`config.mk`:
```
export PLATFORM = ihp-sg13g2
export DESIGN_NAME = cheri_tsmap_ctrl
export DESIGN_NICKNAME = d
export VERILOG_FILES = /design/src/rtl/cheri_pkg.sv /design/src/rtl/cheri_tsmap_host_fsm.sv /design/src/rtl/cheri_tsmap_ctrl.sv
export SDC_FILE = /design/constraint.sdc
export NUM_CORES = 1
export LEC_CHECK = 0
export ABC_AREA = 1
export BUFFER_PORTS_ARGS = -buffer_cell sg13g2_buf_4
export CAP_MARGIN = 40
export CELL_PAD_IN_SITES_DETAIL_PLACEMENT = 0
export CELL_PAD_IN_SITES_GLOBAL_PLACEMENT = 1
export CORE_MARGIN = 30
export CORE_UTILIZATION = 40
export CTS_CLUSTER_SIZE = 5
export DETAILED_ROUTE_END_ITERATION = 16
export HOLD_SLACK_MARGIN = 0.15
export PLACE_DENSITY = 0.82
export SETUP_SLACK_MARGIN = 0.1
export SLEW_MARGIN = 15
export SYNTH_ARGS = -nofsm -noshare
export SYNTH_HDL_FRONTEND = slang
export SYNTH_HIERARCHICAL = 1
export SYNTH_SLANG_ARGS = --single-unit
```
`constraint.sdc`:
```
create_clock -name clk_i -period 3.2 [get_ports clk_i]
set_input_delay 0.16 -clock clk_i [delete_from_list [all_inputs] [get_ports clk_i]]
set_output_delay 0.16 -clock clk_i [all_outputs]
set_load 0.01 [all_outputs]
```
`src/rtl/cheri_pkg.sv`:
```
// Purpose : shared types and helpers for the CHERI temporal-safety map controller.
// Latency : n/a (package).
// Backpressure: n/a (package).
package cheri_pkg;

   localparam int TSMAP_DW = 32;

   typedef enum logic [2:0] {
      IDLE = 3'd0,
      RD   = 3'd1,
      WR   = 3'd2,
      RESP = 3'd3,
      ERR  = 3'd4
   } tsmap_st_e;

   // Bits set in mask take the new value, bits clear keep the old one.
   function automatic logic [TSMAP_DW-1:0] tsmap_merge(
      input logic [TSMAP_DW-1:0] old,
      input logic [TSMAP_DW-1:0] wdata,
      input logic [TSMAP_DW-1:0] mask
   );
      return (old & ~mask) | (wdata & mask);
   endfunction

endpackage

```
`src/rtl/cheri_tsmap_host_fsm.sv`:
```
// Purpose : host-port sequencer for the tsmap SRAM: read or masked read-modify-write.
// Latency : gnt->rvalid 2 cycles (read), 3 cycles (RMW), 1 cycle (out-of-range error).
// Backpressure: core reads win; issue and write-back wait while core_cs_i is high.
//
// Ports: host_* request/response handshake; core_cs_i is the core strobe used only
// to yield the SRAM; sram_req/we/idx/wdata ask the top for the SRAM port;
// wr_pend/pend_idx/pend_dat expose the word waiting in WR for forwarding.
module cheri_tsmap_host_fsm
   import cheri_pkg::*;
#(
   parameter int unsigned MapWords = 2048,
   parameter int          IdxW     = 11
) (
   input  logic            clk_i,
   input  logic            rstn_i,
   input  logic            core_cs_i,
   input  logic            host_req_i,
   output logic            host_gnt_o,
   input  logic            host_we_i,
   input  logic [15:0]     host_idx_i,
   input  logic [31:0]     host_wdata_i,
   input  logic [31:0]     host_bmask_i,
   output logic            host_rvalid_o,
   output logic [31:0]     host_rdata_o,
   output logic            host_err_o,
   output logic            sram_req_o,
   output logic            sram_we_o,
   output logic [IdxW-1:0] sram_idx_o,
   output logic [31:0]     sram_wdata_o,
   input  logic [31:0]     sram_rdata_i,
   output logic            wr_pend_o,
   output logic [IdxW-1:0] pend_idx_o,
   output logic [31:0]     pend_dat_o
);

   tsmap_st_e       state_q, state_d;
   logic            we_q;
   logic [IdxW-1:0] idx_q;
   logic [31:0]     wdata_q, bmask_q, old_q, merge_q;
   logic            accept;
   logic            host_in_range;

   assign host_in_range = (32'(host_idx_i) < MapWords);

   always_comb begin
      state_d    = state_q;
      host_gnt_o = 1'b0;
      sram_req_o = 1'b0;
      sram_we_o  = 1'b0;
      accept     = 1'b0;
      case (state_q)
         IDLE: begin
            if (host_req_i) begin
               if (!host_in_range) begin
                  // No SRAM access needed, so the core strobe does not hold it off.
                  host_gnt_o = 1'b1;
                  state_d    = ERR;
               end else if (!core_cs_i) begin
                  host_gnt_o = 1'b1;
                  sram_req_o = 1'b1;
                  accept     = 1'b1;
                  state_d    = RD;
               end
            end
         end
         RD:   state_d = we_q ? WR : RESP;
         WR: begin
            if (!core_cs_i) begin
               sram_req_o = 1'b1;
               sram_we_o  = 1'b1;
               state_d    = RESP;
            end
         end
         RESP:    state_d = IDLE;
         ERR:     state_d = IDLE;
         default: state_d = IDLE;
      endcase
   end

   always_ff @(posedge clk_i or negedge rstn_i) begin
      if (!rstn_i) begin
         state_q <= IDLE;
         we_q    <= 1'b0;
         idx_q   <= '0;
         wdata_q <= '0;
         bmask_q <= '0;
         old_q   <= '0;
         merge_q <= '0;
      end else begin
         state_q <= state_d;
         if (accept) begin
            we_q    <= host_we_i;
            idx_q   <= host_idx_i[IdxW-1:0];
            wdata_q <= host_wdata_i;
            bmask_q <= host_bmask_i;
         end
         if (state_q == RD) begin
            old_q   <= sram_rdata_i;
            merge_q <= tsmap_merge(sram_rdata_i, wdata_q, bmask_q);
         end
      end
   end

   // The only issue cycle is in IDLE, where the index comes straight from the host.
   assign sram_idx_o    = (state_q == WR) ? idx_q : host_idx_i[IdxW-1:0];
   assign sram_wdata_o  = sram_we_o ? merge_q : 32'h0;
   assign host_rvalid_o = (state_q == RESP) || (state_q == ERR);
   assign host_err_o    = (state_q == ERR);
   assign host_rdata_o  = (state_q == RESP) ? old_q : 32'h0;
   assign wr_pend_o     = (state_q == WR);
   assign pend_idx_o    = idx_q;
   assign pend_dat_o    = merge_q;

endmodule

```
`src/rtl/cheri_tsmap_ctrl.sv`:
```
// Purpose : owns the temporal-safety bitmap SRAM; core read port plus host read/RMW port.
// Latency : core read data 1 cycle after core_cs_i; host as in cheri_tsmap_host_fsm.
// Backpressure: core is never stalled; host is held off (gnt=0) while the core uses the SRAM.
//
// Ports: core_cs/idx -> core_rdata/core_oob (next cycle); host_req/gnt/we/idx/wdata/bmask
// -> host_rvalid/rdata/err; sram_cs/we/addr/wdata -> external SRAM, sram_rdata 1-cycle back.
module cheri_tsmap_ctrl
   import cheri_pkg::*;
#(
   parameter logic [31:0] DRamBase  = 32'h200f_0000,
   parameter logic [31:0] TSMapBase = 32'h200f_e000,
   parameter logic [31:0] TSMapTop  = 32'h2010_0000,
   parameter int          SramAddrW = 16
) (
   input  logic                 clk_i,
   input  logic                 rstn_i,
   input  logic                 core_cs_i,
   input  logic [15:0]          core_idx_i,
   output logic [31:0]          core_rdata_o,
   output logic                 core_oob_o,
   input  logic                 host_req_i,
   output logic                 host_gnt_o,
   input  logic                 host_we_i,
   input  logic [15:0]          host_idx_i,
   input  logic [31:0]          host_wdata_i,
   input  logic [31:0]          host_bmask_i,
   output logic                 host_rvalid_o,
   output logic [31:0]          host_rdata_o,
   output logic                 host_err_o,
   output logic                 sram_cs_o,
   output logic                 sram_we_o,
   output logic [SramAddrW-1:0] sram_addr_o,
   output logic [31:0]          sram_wdata_o,
   input  logic [31:0]          sram_rdata_i
);

   localparam int unsigned MapWords = int'((TSMapTop - TSMapBase) >> 2);
   localparam int unsigned MapOffW  = int'((TSMapBase - DRamBase) >> 2);
   localparam int          IdxW     = $clog2(MapWords);
   localparam logic [SramAddrW-1:0] MapOffA = SramAddrW'(MapOffW);

   if (TSMapTop <= TSMapBase) begin : g_err_range
      $error("tsmap: TSMapTop must be above TSMapBase");
   end
   if ((TSMapBase < DRamBase) || ((TSMapBase & 32'h3) != 32'h0)) begin : g_err_base
      $error("tsmap: TSMapBase must be word-aligned and not below DRamBase");
   end
   if ((longint'(MapOffW) + longint'(MapWords)) > (64'd1 << SramAddrW)) begin : g_err_fit
      $error("tsmap: map does not fit in the SRAM address space");
   end
   if ((MapWords < 2) || (MapWords > 65536)) begin : g_err_size
      $error("tsmap: map size must be 2..65536 words");
   end

   logic            fsm_req, fsm_we, fsm_wr_pend;
   logic [IdxW-1:0] fsm_idx, fsm_pend_idx;
   logic [31:0]     fsm_wdata, fsm_pend_dat;

   cheri_tsmap_host_fsm #(
      .MapWords (MapWords),
      .IdxW     (IdxW)
   ) u_host_fsm (
      .clk_i         (clk_i),
      .rstn_i        (rstn_i),
      .core_cs_i     (core_cs_i),
      .host_req_i    (host_req_i),
      .host_gnt_o    (host_gnt_o),
      .host_we_i     (host_we_i),
      .host_idx_i    (host_idx_i),
      .host_wdata_i  (host_wdata_i),
      .host_bmask_i  (host_bmask_i),
      .host_rvalid_o (host_rvalid_o),
      .host_rdata_o  (host_rdata_o),
      .host_err_o    (host_err_o),
      .sram_req_o    (fsm_req),
      .sram_we_o     (fsm_we),
      .sram_idx_o    (fsm_idx),
      .sram_wdata_o  (fsm_wdata),
      .sram_rdata_i  (sram_rdata_i),
      .wr_pend_o     (fsm_wr_pend),
      .pend_idx_o    (fsm_pend_idx),
      .pend_dat_o    (fsm_pend_dat)
   );

   logic        core_hit, core_oob, fwd_hit;
   logic        core_rd_q, fwd_q;
   logic [31:0] fwd_dat_q, hold_q;

   assign core_hit = core_cs_i && (32'(core_idx_i) < MapWords);
   assign core_oob = core_cs_i && !core_hit;
   // A core read of the word parked in WR must see the merged value, not the SRAM copy.
   assign fwd_hit  = core_hit && fsm_wr_pend && (core_idx_i[IdxW-1:0] == fsm_pend_idx);

   // The host FSM only requests while core_cs_i is low, so the core branch never drops one.
   always_comb begin
      sram_cs_o    = 1'b0;
      sram_we_o    = 1'b0;
      sram_addr_o  = '0;
      sram_wdata_o = 32'h0;
      if (core_hit) begin
         sram_cs_o   = 1'b1;
         sram_addr_o = MapOffA + SramAddrW'(core_idx_i[IdxW-1:0]);
      end else if (fsm_req) begin
         sram_cs_o    = 1'b1;
         sram_we_o    = fsm_we;
         sram_addr_o  = MapOffA + SramAddrW'(fsm_idx);
         sram_wdata_o = fsm_wdata;
      end
   end

   // Data is taken from the SRAM the cycle it returns; hold_q keeps it afterwards.
   assign core_rdata_o = core_rd_q ? (fwd_q ? fwd_dat_q : sram_rdata_i) : hold_q;

   always_ff @(posedge clk_i or negedge rstn_i) begin
      if (!rstn_i) begin
         core_rd_q  <= 1'b0;
         fwd_q      <= 1'b0;
         fwd_dat_q  <= '0;
         hold_q     <= '0;
         core_oob_o <= 1'b0;
      end else begin
         core_rd_q  <= core_hit;
         fwd_q      <= fwd_hit;
         fwd_dat_q  <= fsm_pend_dat;
         core_oob_o <= core_oob;
         if (core_oob) begin
            hold_q <= 32'h0;
         end else if (core_rd_q) begin
            hold_q <= core_rdata_o;
         end
      end
   end

endmodule

```
==> metrics.md, run 1 <==
| Metric | Value |
|---|---|
| Worst slew margin | `83.1%` |
| Nets | `1791` |
| Overall routing resource usage | `7.84%` |
| Worst-Skew Late Latency | `0.32 ns` |
| Avg Cell Area, Syn | `15.2 um2` |
| Wirelength per Cell | `26.9 um` |
| Initial antenna violation count | `0` |
| Worst EP arrival | `2.09 ns` |
| Tap cell count | `0` |
| Pre-Repair DR Iteration Count | `4` |
| CTS Buf Count | `51` |
| Row count | `56` |
| Reg area | `10300 um2` |
| Clock power share | `35.1%` |
| Fillers | `2346` |
| Post-synth top cells | `228 x inv_1, 228 x o21ai_1, 210 x dfrbpq_1, 176 x nand2_1, 108 x nor2_1` |
| Initial Utilization | `40.3%` |
| Hold Path Class | `flop to flop` |
| Cell taking the most area after synthesis | `dfrbpq_1` |
| Worst EP required | `3.04 ns` |
| Share of cells above drive strength 1 | `19.7%` |
| Final setup fails | `0` |
| Comb pwr share | `14.3%` |
| Area of the multi-input gates | `5710 um2` |
| GR Overflow Total | `0` |
| Max-fanout violation count | `0` |
| Die Span Y | `273 um` |
| Htree depth | `3` |
| Routed Antenna Nets | `0` |
| Port buffer count | `248` |
| Sequential element share of the synthesized area | `56.8%` |
| Total Routed Length | `44.7 mm` |
| P&R area growth vs syn | `43.6%` |
| CTS resizes | `0` |
| Synthesized instance count | `1190` |
| Maximum VDD drop | `10700 uV` |
| Core Area | `45000 um2` |
| Setup CP Type | `flop to output port` |
| Clock buffer depth | `3` |
| Final Max Slew Viols | `0` |
| Fin. Hold Viols | `0` |
| Vias/cell | `5.31` |
| Crit. End Element | `output port` |
| Final min period | `2.25 ns` |
| Top cells by area, synth | `dfrbpq_1 57%, o21ai_1 11%, nand2_1 7.0%, inv_1 6.8%, nor2_1 4.3%` |
| DRC | `0` |
| Fin crit share | `70.4%` |
| Post-placement cell area | `21800 um2` |
| Syn. warnings | `4` |
| Routability cong. | `0.570` |
| DP Wirelength | `35.5 mm` |
| RSZ-0062 raised after global routing | `false` |
| Post-synth cell types | `22` |
| First-pass GRT wire length | `66.1 mm` |
| P_sw | `0.00185 W` |
| CTS Sinks | `210` |
| Critical path peak fanout | `8` |
| Fmax | `444 MHz` |
| Die Wd | `273 um` |
| Static leakage | `1420 nW` |
| P per Cell Area | `363 nW/um2` |
| Worst Setup Start Kind | `flop` |
| Syn Std Cell Area | `18100 um2` |
| Slew @ Worst Pin | `0.425 ns` |
| Int Pwr | `0.00759 W` |
| Ys flop type | `dfrbpq_1` |
| Worst hold margin | `0.194 ns` |
| Largest net degree at the start of global routing | `9` |
| Status | `completed` |
| CTS root buf | `buf_8` |
| Fin area | `26000 um2` |
| Antenna diodes | `0` |
| Flop pwr share | `50.6%` |
| I/O pin count | `251` |
| Clock Pin Slew Worst Setup and Hold Paths | `0.02 ns` |
| Vias | `8820` |
| Vias in the first global route | `9274` |
| Fin Setup TNS | `0 ns` |
| Synth Register Bits | `210` |
| Layout Skew | `0.0112 ns` |
| Die footprint | `74500 um2` |
| DR iter-0 viols | `330` |
| CTS tree | `built` |
| Post-synth top area share | `56.8%` |
| Net switching share of the total power | `19.6%` |
| MaxCap Viol Count | `0` |
[stage by stage]
stage                     total power [W]  util (%)  setup slack [ns]  std cells
after floorplan                   0.00553         -              1.85       1191
after global placement            0.00603      48.3              1.36       1490
after detailed placement          0.00607      48.3              1.24       1490
after CTS                         0.00949      57.8             0.879       1662
after global routing              0.00979      57.8             0.682       1662
final                             0.00945      57.8             0.947       1662
[what timing repair did]
action | in CTS | in global routing
hold buffers | 115 | 0
hold endpoints to repair | 167 | 0
setup buffers | 0 | 0
[cells by family after synthesis]
group	synth area share, %
AO/OA/AOI/OAI	14.8
XOR/XNOR	0.400
buffers and inverters	11.7
flip-flops	56.8
other	0.0400
AND/OR/NAND/NOR	16.3
[state kept, by name (all words and copies together) (netlist names)]
register	cells
fwd_q	1
u_host_fsm/wdata_q	32
hold_q	32
u_host_fsm/old_q	32
fwd_dat_q	32
u_host_fsm/state_q	3
u_host_fsm/pend_dat_o	32
core_rd_q	1
u_host_fsm/pend_idx_o	11
u_host_fsm/bmask_q	32
u_host_fsm/we_q	1
core_oob_o	1
[worst paths after layout]
path                                           start                endpoint  slack [ns]  cells past startpoint
max reg2reg                    u_host_fsm/state_q[1]                   fwd_q        1.37                     11
max in group asynchronous                     rstn_i           fwd_dat_q[24]        1.76                      6
min reg2reg                u_host_fsm/pend_dat_o[29]           fwd_dat_q[29]        0.19                      0
min in group asynchronous                     rstn_i  u_host_fsm/wdata_q[10]        0.41                      2
max                            u_host_fsm/state_q[1]         sram_wdata_o[6]        0.95                     12
min                        u_host_fsm/pend_dat_o[29]           fwd_dat_q[29]        0.19                      0
[power by group through the flow]
| stage | combinational [W] | sequential [W] | clock [W] |
|---|---|---|---|
| final | 0.00135 | 0.00478 | 0.00331 |
| after floorplan | 0.000797 | 0.00473 | 0 |
| after detailed placement | 0.00126 | 0.00481 | 0 |
| after global placement | 0.00123 | 0.00479 | 0 |
| after CTS | 0.00136 | 0.00479 | 0.00334 |
| after global routing | 0.00151 | 0.00483 | 0.00345 |
[final cells by class]
class / instances / area share [%]
sequential: 210 / 39.5
timing repair buffer: 482 / 24.4
multi-input combinational: 679 / 21.9
clock buffer: 57 / 9.18
inverter: 232 / 4.89
tie: 2 / 0.0558
[layer usage]
metal | GRT usage [%] | wire, um | up-vias
Metal5 | 0 | 0 | -
Metal4 | 0.170 | 922 | 0
Metal3 | 12.8 | 20100 | 111
Metal2 | 19.1 | 23700 | 3937
Metal1 | - | - | 4772
[placed cells by master (no fill, tap or decap), drive strengths merged, types with 5 or more instances in the layout]
cell type	n
a21oi	67
buf	424
dfrbpq	210
dlygate4sd3	115
inv	232
nand2	178
nand3	10
nor2	119
nor2b	67
o21ai	228
xnor2	5
[critical path: stages, from the launching register on]
cell      delay, ns
dfrbpq_1       0.19
inv_1          0.05
nor3_1         0.23
inv_1          0.11
nor2_2         0.08
inv_2          0.06
nand2_1        0.13
nand2_2        0.08
buf_1          0.17
buf_1          0.26
buf_1          0.19
nor2b_1        0.10
buf_4          0.12
No activity file was read; power rests on OpenSTA's default activity.
==> inputs of run 2 (changes only) <==
Settings changed: ABC_AREA 1 to 0, PLACE_DENSITY 0.82 to 0.79.
Clock period 3.2 ns to 2.1 ns, I/O delays scaled along.
==> run 2 against run 1 <==
Register-to-register slack got worse by 0.96 ns; sequential power rose by 55%; sequential cell count did not move; via count fell by 13%; critical path type unchanged; largest power group unchanged.
==> metrics.md, run 2 <==
| Metric | Value |
|---|---|
| Status | `completed` |
| Max incr delay on CP | `0.21 ns (-0.05 ns)` |
| Most Used Layer, Global Route | `Metal2` |
| Most frequent cells in the layout | `250 x buf_4, 210 x dfrbpq_1, 162 x mux2_1` |
| Antenna diodes | `0 (unchanged)` |
| Post-synth cell types | `24 (+9.1%)` |
| WP buf/inv | `4 (-3)` |
| Initial Utilization | `40.7% (+0.46 points)` |
| Syn. warnings | `4 (unchanged)` |
| Static leakage | `1390 nW (-2.2%)` |
| Crit. End Element | `output port` |
| Avg Cell Area, Syn | `21.0 um2 (+38%)` |
| DRC | `0 (unchanged)` |
| Inst Count DP | `1153 (-23%)` |
| CTS Buf Count | `51 (unchanged)` |
| Synth Register Bits | `210 (unchanged)` |
| R2R depth | `8 (-3)` |
| Share of cells above drive strength 1 | `24.3% (+4.6 points)` |
| CTS Sinks | `210 (unchanged)` |
| Max-fanout violation count | `0 (unchanged)` |
| Vias in the first global route | `8440 (-9.0%)` |
| Commonest non-fill, non-tap cell in the layout | `buf_4` |
| Initial antenna violation count | `0 (unchanged)` |
| Ys flop type | `dfrbpq_1` |
| Wirelength per Cell | `32.6 um (+21%)` |
| Final setup fails | `0 (unchanged)` |
| Overall routing resource usage | `7.69% (-0.14 points)` |
| Pwr Total | `0.0143 W (+51%)` |
| Tap cell count | `0 (unchanged)` |
| Row count | `55 (-1.8%)` |
| Die Span Y | `271 um (-0.61%)` |
| Die footprint | `73600 um2 (-1.2%)` |
| Fin Setup TNS | `0 ns (unchanged)` |
| Worst EP required | `2.00 ns (-1.04 ns)` |
| P per Cell Area | `553 nW/um2 (+52%)` |
| Clock Pin Slew Worst Setup and Hold Paths | `0.02 ns (about the same)` |
| Routability cong. | `0.572 (+0.26%)` |
| Port buffer count | `248 (unchanged)` |
| Largest net degree at the start of global routing | `9 (unchanged)` |
| Worst slew margin | `86.6% (+3.5 points)` |
| Setup ws final | `0.280 ns (-0.667 ns)` |
| Layout Skew | `0.00644 ns (-0.00480 ns)` |
| CTS root buf | `buf_8` |
| Worst reg-to-reg setup slack | `0.41 ns (-0.96 ns)` |
| RSZ-0062 raised after global routing | `false` |
| Total Routed Length | `43.2 mm (-3.3%)` |
| Top cells by area, synth | `dfrbpq_1 58%, mux2_1 16%, and2_1 3.9%, a21oi_1 3.4%, nand2_1 2.7%` |
| Worst-Skew Late Latency | `0.31 ns (about the same)` |
| Pre-Repair DR Iteration Count | `4 (unchanged)` |
| Fin area | `25900 um2 (-0.57%)` |
| Worst Setup Start Kind | `flop` |
| I/O pin count | `251 (unchanged)` |
| R2r endpoint | `u_host_fsm/bmask_q[15]` |
| GR Overflow Total | `0 (unchanged)` |
| Family with the most delay on the worst path | `buffers and inverters` |
| Nets | `1457 (-19%)` |
| CP Cell Sequence | `nor2_1 > nand2_2 > nor2_1 > buf_2 > buf_1 > buf_2 > and2_1 > and3_1 > buf_4` |
| Post-placement setup slack | `0.385 ns (-0.855 ns)` |
| Vias/cell | `5.76 (+8.5%)` |
| Post-synth top area share | `57.7% (+0.90 points)` |
| MaxCap Viol Count | `0 (unchanged)` |
| Slew @ Worst Pin | `0.336 ns (-0.0883 ns)` |
| Final Max Slew Viols | `0 (unchanged)` |
| DP Wirelength | `33.8 mm (-4.7%)` |
| First-pass GRT wire length | `63.9 mm (-3.4%)` |
| P&R area growth vs syn | `45.0%` |
| Final min period | `1.82 ns` |
| Syn Std Cell Area | `17800 um2 (-1.6%)` |
| Critical Path Sink | `sram_wdata_o[25]` |
| Metal4 GRT Util | `0.0587% (-0.11 points)` |
| Cell taking the most area after synthesis | `dfrbpq_1` |
| Core Area | `43800 um2 (-2.7%)` |
| Maximum VDD drop | `5140 uV (-52%)` |
| Setup CP Type | `flop to output port` |
| Sequential element share of the synthesized area | `57.7% (+0.90 points)` |
| Fmax | `549 MHz` |
| GRT Metal2 Usage | `17.6% (-1.5 points)` |
| Slowest stage cell, crit path | `dfrbpq_1` |
| Post-placement cell area | `21600 um2 (-0.92%)` |
| Metal3 global-route usage | `13.5% (+0.76 points)` |
| Post-route insts no fill | `1328 (-20%)` |
| CP startpoint | `u_host_fsm/state_q[0]` |
| Fin crit share | `86.7%` |
| Critical path peak fanout | `8 (unchanged)` |
| Clock buffer depth | `3 (unchanged)` |
| CTS tree | `built` |
| Hold Path Class | `input pin to flop` |
| Synthesized instance count | `850 (-29%)` |
| Count leader, synth | `dfrbpq_1` |
| Vias | `7644 (-13%)` |
| RR Startpoint | `u_host_fsm/state_q[0]` |
| Worst EP arrival | `1.72 ns (-0.37 ns)` |
| Fin. Hold Viols | `0 (unchanged)` |
| Levels on crit path | `9 (-3)` |
| Post-synth top cells | `210 x dfrbpq_1, 162 x mux2_1, 77 x and2_1, 66 x a21oi_1, 66 x nand2_1` |
| Htree depth | `3 (unchanged)` |
| Die Wd | `271 um (-0.61%)` |
| Routed Antenna Nets | `0 (unchanged)` |
| DR iter-0 viols | `275 (-17%)` |
## run 2: per-layer routing
| metal | wire, um | up-vias |
|---|---|---|
| Metal1 | - | 4020 |
| Metal2 | 22000 | 3560 |
| Metal3 | 20900 | 60 |
| Metal4 | 388 | 4 |
| Metal5 | 13 | - |
## run 2: repair_timing
item	CTS	global route
setup buffers	1	0
hold buffers	117	0
resized for setup	2	3
hold endpoints to repair	179	0
endpoints found under the setup margin	16	16
pin swaps	0	0
## run 2: worst min path at each step
stage	start	endpoint	slack (ns)	depth (start not counted)
after detailed placement	u_host_fsm/pend_dat_o[4]	fwd_dat_q[4]	0.21	0
after CTS	core_cs_i	hold_q[30]	0.18	3
after floorplan	rstn_i	core_oob_o	0.20	0
after global routing	core_cs_i	hold_q[0]	0.20	3
final	core_cs_i	hold_q[29]	0.21	3
after global placement	u_host_fsm/pend_dat_o[5]	fwd_dat_q[5]	0.21	0
## run 2: metrics by stage
step	hold WS [ns]	util (%)
after floorplan	0.202	-
after global placement	0.206	49.2
after detailed placement	0.210	49.2
after CTS	0.183	59.0
after global routing	0.202	59.1
final	0.208	59.1
## run 2: area by class of cell
| type | count | area [um2] |
|---|---|---|
| inverters | 5 | 27.2 |
| fillers | 2119 | 17900 |
| repair buffers | 484 | 6410 |
| multi-input cells | 570 | 6750 |
| tie cells | 2 | 14.5 |
| clock buffers | 57 | 2390 |
| flip-flops and latches | 210 | 10300 |
## run 2: kinds of logic after synthesis
kind of cell / synth area share (%)
AOI/OAI and AO/OA: 5.30
buffers and inverters: 4.52
DFF: 57.7
muxes: 16.5
other: 0.0407
and+or+nand+nor: 15.0
xor gates and xnor gates: 0.976
## run 2: power breakdown
part	internal [W]	total [W]	switching, W
clock	0.00361	0.00503	0.00143
combinational	0.00110	0.00186	0.000761
sequential	0.00702	0.00741	0.000389
## run 2: worst register-to-register path: cells and delay by family, from the launching register on
family / cells / stage delay, ns
buffers and inverters: 4 / 0.74
AND/OR/NAND/NOR: 3 / 0.44
flip-flops: 1 / 0.21
multiplexers: 1 / 0.19
==> inputs of run 3 (changes only) <==
Settings changed: REMOVE_ABC_BUFFERS from default to 1.
==> run 3 against run 2 <==
Worst setup slack lost 0.11 ns; largest power group unchanged; cell area increased by 0.65%; utilization grew 0.38 points; hold slack better by 0.0039 ns; critical endpoint is now fwd_q; wire length increased by 1.7%; clock power barely moved; register-to-register slack lost 0.24 ns; via count down 0.63%.
==> metrics.md, run 3 (same netlist as run 2, synthesis figures left out) <==
| Metric | Value |
|---|---|
| Fin. Hold Viols | `0 (unchanged)` |
| Hold Path Class | `flop to flop` |
| Initial Utilization | `40.7% (unchanged)` |
| Layout Skew | `0.0103 ns (+0.00386 ns)` |
| Htree depth | `3 (unchanged)` |
| Post-placement setup slack | `0.299 ns (-0.0862 ns)` |
| Final setup fails | `0 (unchanged)` |
| Tap cell count | `0 (unchanged)` |
| Clock Pin Slew Worst Setup and Hold Paths | `0.02 ns (about the same)` |
| Fmax | `517 MHz (-5.8%)` |
| Share of cells above drive strength 1 | `25.5% (+1.2 points)` |
| Clock buffer depth | `3 (unchanged)` |
| Worst EP required | `2.29 ns (+0.29 ns)` |
| Worst hold margin | `0.212 ns (+0.00388 ns)` |
| Die Span Y | `271 um (unchanged)` |
| Port buffer count | `248 (unchanged)` |
| Commonest non-fill, non-tap cell in the layout | `buf_4` |
| Status | `completed` |
| Setup ws final | `0.167 ns (-0.113 ns)` |
| CTS Sinks | `210 (unchanged)` |
| CP Cell Sequence | `buf_1 > nand2_1 > buf_1 > buf_2 > inv_1 > nand4_1 > dlygate4sd3_1 > nor4_2 > dlygate4sd3_1` |
| R2R depth | `9 (+1)` |
| Static leakage | `1390 nW (-0.44%)` |
| MaxCap Viol Count | `0 (unchanged)` |
| P per Cell Area | `553 nW/um2 (about the same)` |
| Family with the most delay on the worst path | `buffers and inverters` |
| Worst slew margin | `72.9% (-14 points)` |
| Pre-Repair DR Iteration Count | `4 (unchanged)` |
| Worst Setup Start Kind | `flop` |
| Overall routing resource usage | `7.77% (+0.082 points)` |
| CTS root buf | `buf_8` |
| Final Max Slew Viols | `0 (unchanged)` |
| P&R area growth vs syn | `45.9%` |
| Hold path depth | `0 (-3)` |
| Core Area | `43800 um2 (unchanged)` |
| I/O pin count | `251 (unchanged)` |
| Slew @ Worst Pin | `0.679 ns (+0.343 ns)` |
| Wirelength per Cell | `33.0 um (+1.3%)` |
| Vias in the first global route | `8439 (-0.012%)` |
| Critical path peak fanout | `7 (-1)` |
| Post-route insts no fill | `1333 (+0.38%)` |
| Routed Antenna Nets | `0 (unchanged)` |
| DRC | `0 (unchanged)` |
| Die Wd | `271 um (unchanged)` |
| GR Overflow Total | `0 (unchanged)` |
| Largest net degree at the start of global routing | `9 (unchanged)` |
| Post-placement cell area | `21700 um2 (+0.56%)` |
| Routability cong. | `0.563 (-1.4%)` |
| Levels on crit path | `9 (unchanged)` |
| Row count | `55 (unchanged)` |
| Slowest stage cell, crit path | `dlygate4sd3_1` |
| Maximum VDD drop | `9960 uV (+94%)` |
| Total Routed Length | `44.0 mm (+1.7%)` |
| Antenna diodes | `0 (unchanged)` |
| DR iter-0 viols | `270 (-1.8%)` |
| Vias/cell | `5.70 (-1.0%)` |
| Worst EP arrival | `2.12 ns (+0.40 ns)` |
| Fin crit share | `92.0% (+5.4 points)` |
| Initial antenna violation count | `0 (unchanged)` |
| Fin area | `26000 um2 (+0.65%)` |
| Final min period | `1.93 ns (+0.113 ns)` |
| WP buf/inv | `6 (+2)` |
| Setup CP Type | `flop to flop` |
| RSZ-0062 raised after global routing | `true` |
| Max-fanout violation count | `0 (unchanged)` |
| Most frequent cells in the layout | `251 x buf_4, 210 x dfrbpq_1, 162 x mux2_1` |
| Max incr delay on CP | `0.42 ns (+0.21 ns)` |
| Die footprint | `73600 um2 (unchanged)` |
| Vias | `7596 (-0.63%)` |
| Worst-Skew Late Latency | `0.31 ns (about the same)` |
| Inst Count DP | `1152 (-0.087%)` |
| First-pass GRT wire length | `64.4 mm (+0.81%)` |
| CTS tree | `built` |
| Nets | `1462 (+0.34%)` |
| CTS Buf Count | `51 (unchanged)` |
| Crit. End Element | `flop` |
| DP Wirelength | `34.1 mm (+0.75%)` |
## run 3: cell count changes in the layout (fill, tap and decap cells not counted), sizes merged
cell         delta
buf             +4
dlygate4sd3     +1
## run 3: metrics by stage
| step | power [W] | util, % | setup TNS (ns) |
|---|---|---|---|
| detailed placement | 0.00926 | 49.5 | 0 |
| floorplan | 0.00846 | - | -291.11 |
| global placement | 0.00921 | 49.5 | 0 |
| finish | 0.0144 | 59.4 | 0 |
| CTS | 0.0145 | 59.4 | 0 |
| global route | 0.0149 | 59.4 | 0 |
## run 3: worst register-to-register path, stage by stage, from the launching register on
cell	delay [ns]
dfrbpq_1	0.21
buf_1	0.13
nand2_1	0.08
buf_1	0.18
buf_2	0.18
inv_1	0.05
nand4_1	0.09
dlygate4sd3_1	0.42
nor4_2	0.08
dlygate4sd3_1	0.40
## run 3: worst paths after layout
check | start | endpoint | slack [ns]
worst max register to register | u_host_fsm/state_q[1] | fwd_q | 0.17
worst min-delay path | u_host_fsm/pend_dat_o[25] | fwd_dat_q[25] | 0.21
worst max-delay path | u_host_fsm/state_q[1] | fwd_q | 0.17
worst min register to register | u_host_fsm/pend_dat_o[25] | fwd_dat_q[25] | 0.21
min in group asynchronous | rstn_i | u_host_fsm/old_q[14] | 0.42
max in group asynchronous | rstn_i | u_host_fsm/wdata_q[29] | 0.92
## run 3: area by class of cell
type | instances | area, um2
fill | 2115 | 17800
sequential | 210 | 10300
multi-input combinational | 570 | 6740
timing repair buffer | 489 | 6580
clock buffer | 57 | 2390
inverter | 5 | 27.2
tie | 2 | 14.5
## run 3: per-layer routing
metal | GRT usage, % | wire length (um) | share of wire [%]
Metal4 | 0 | 457 | 1.0
Metal5 | 0 | 0 | 0
Metal3 | 12.6 | 19900 | 45
Metal2 | 19.1 | 23700 | 54
## run 3: power breakdown
group,internal (W),total (W),switching (W)
Sequential,0.00702,0.00742,0.000396
Clock,0.00361,0.00503,0.00143
Combinational,0.00117,0.00196,0.000784
Total,0.0118,0.0144,0.00261
## run 3: what timing repair did
action | in CTS | in global routing
gates resized for setup | 0 | 1
setup endpoints to repair | 10 | 37
setup buffers | 3 | 3
hold buffers | 118 | 0
hold endpoints to repair | 181 | 0
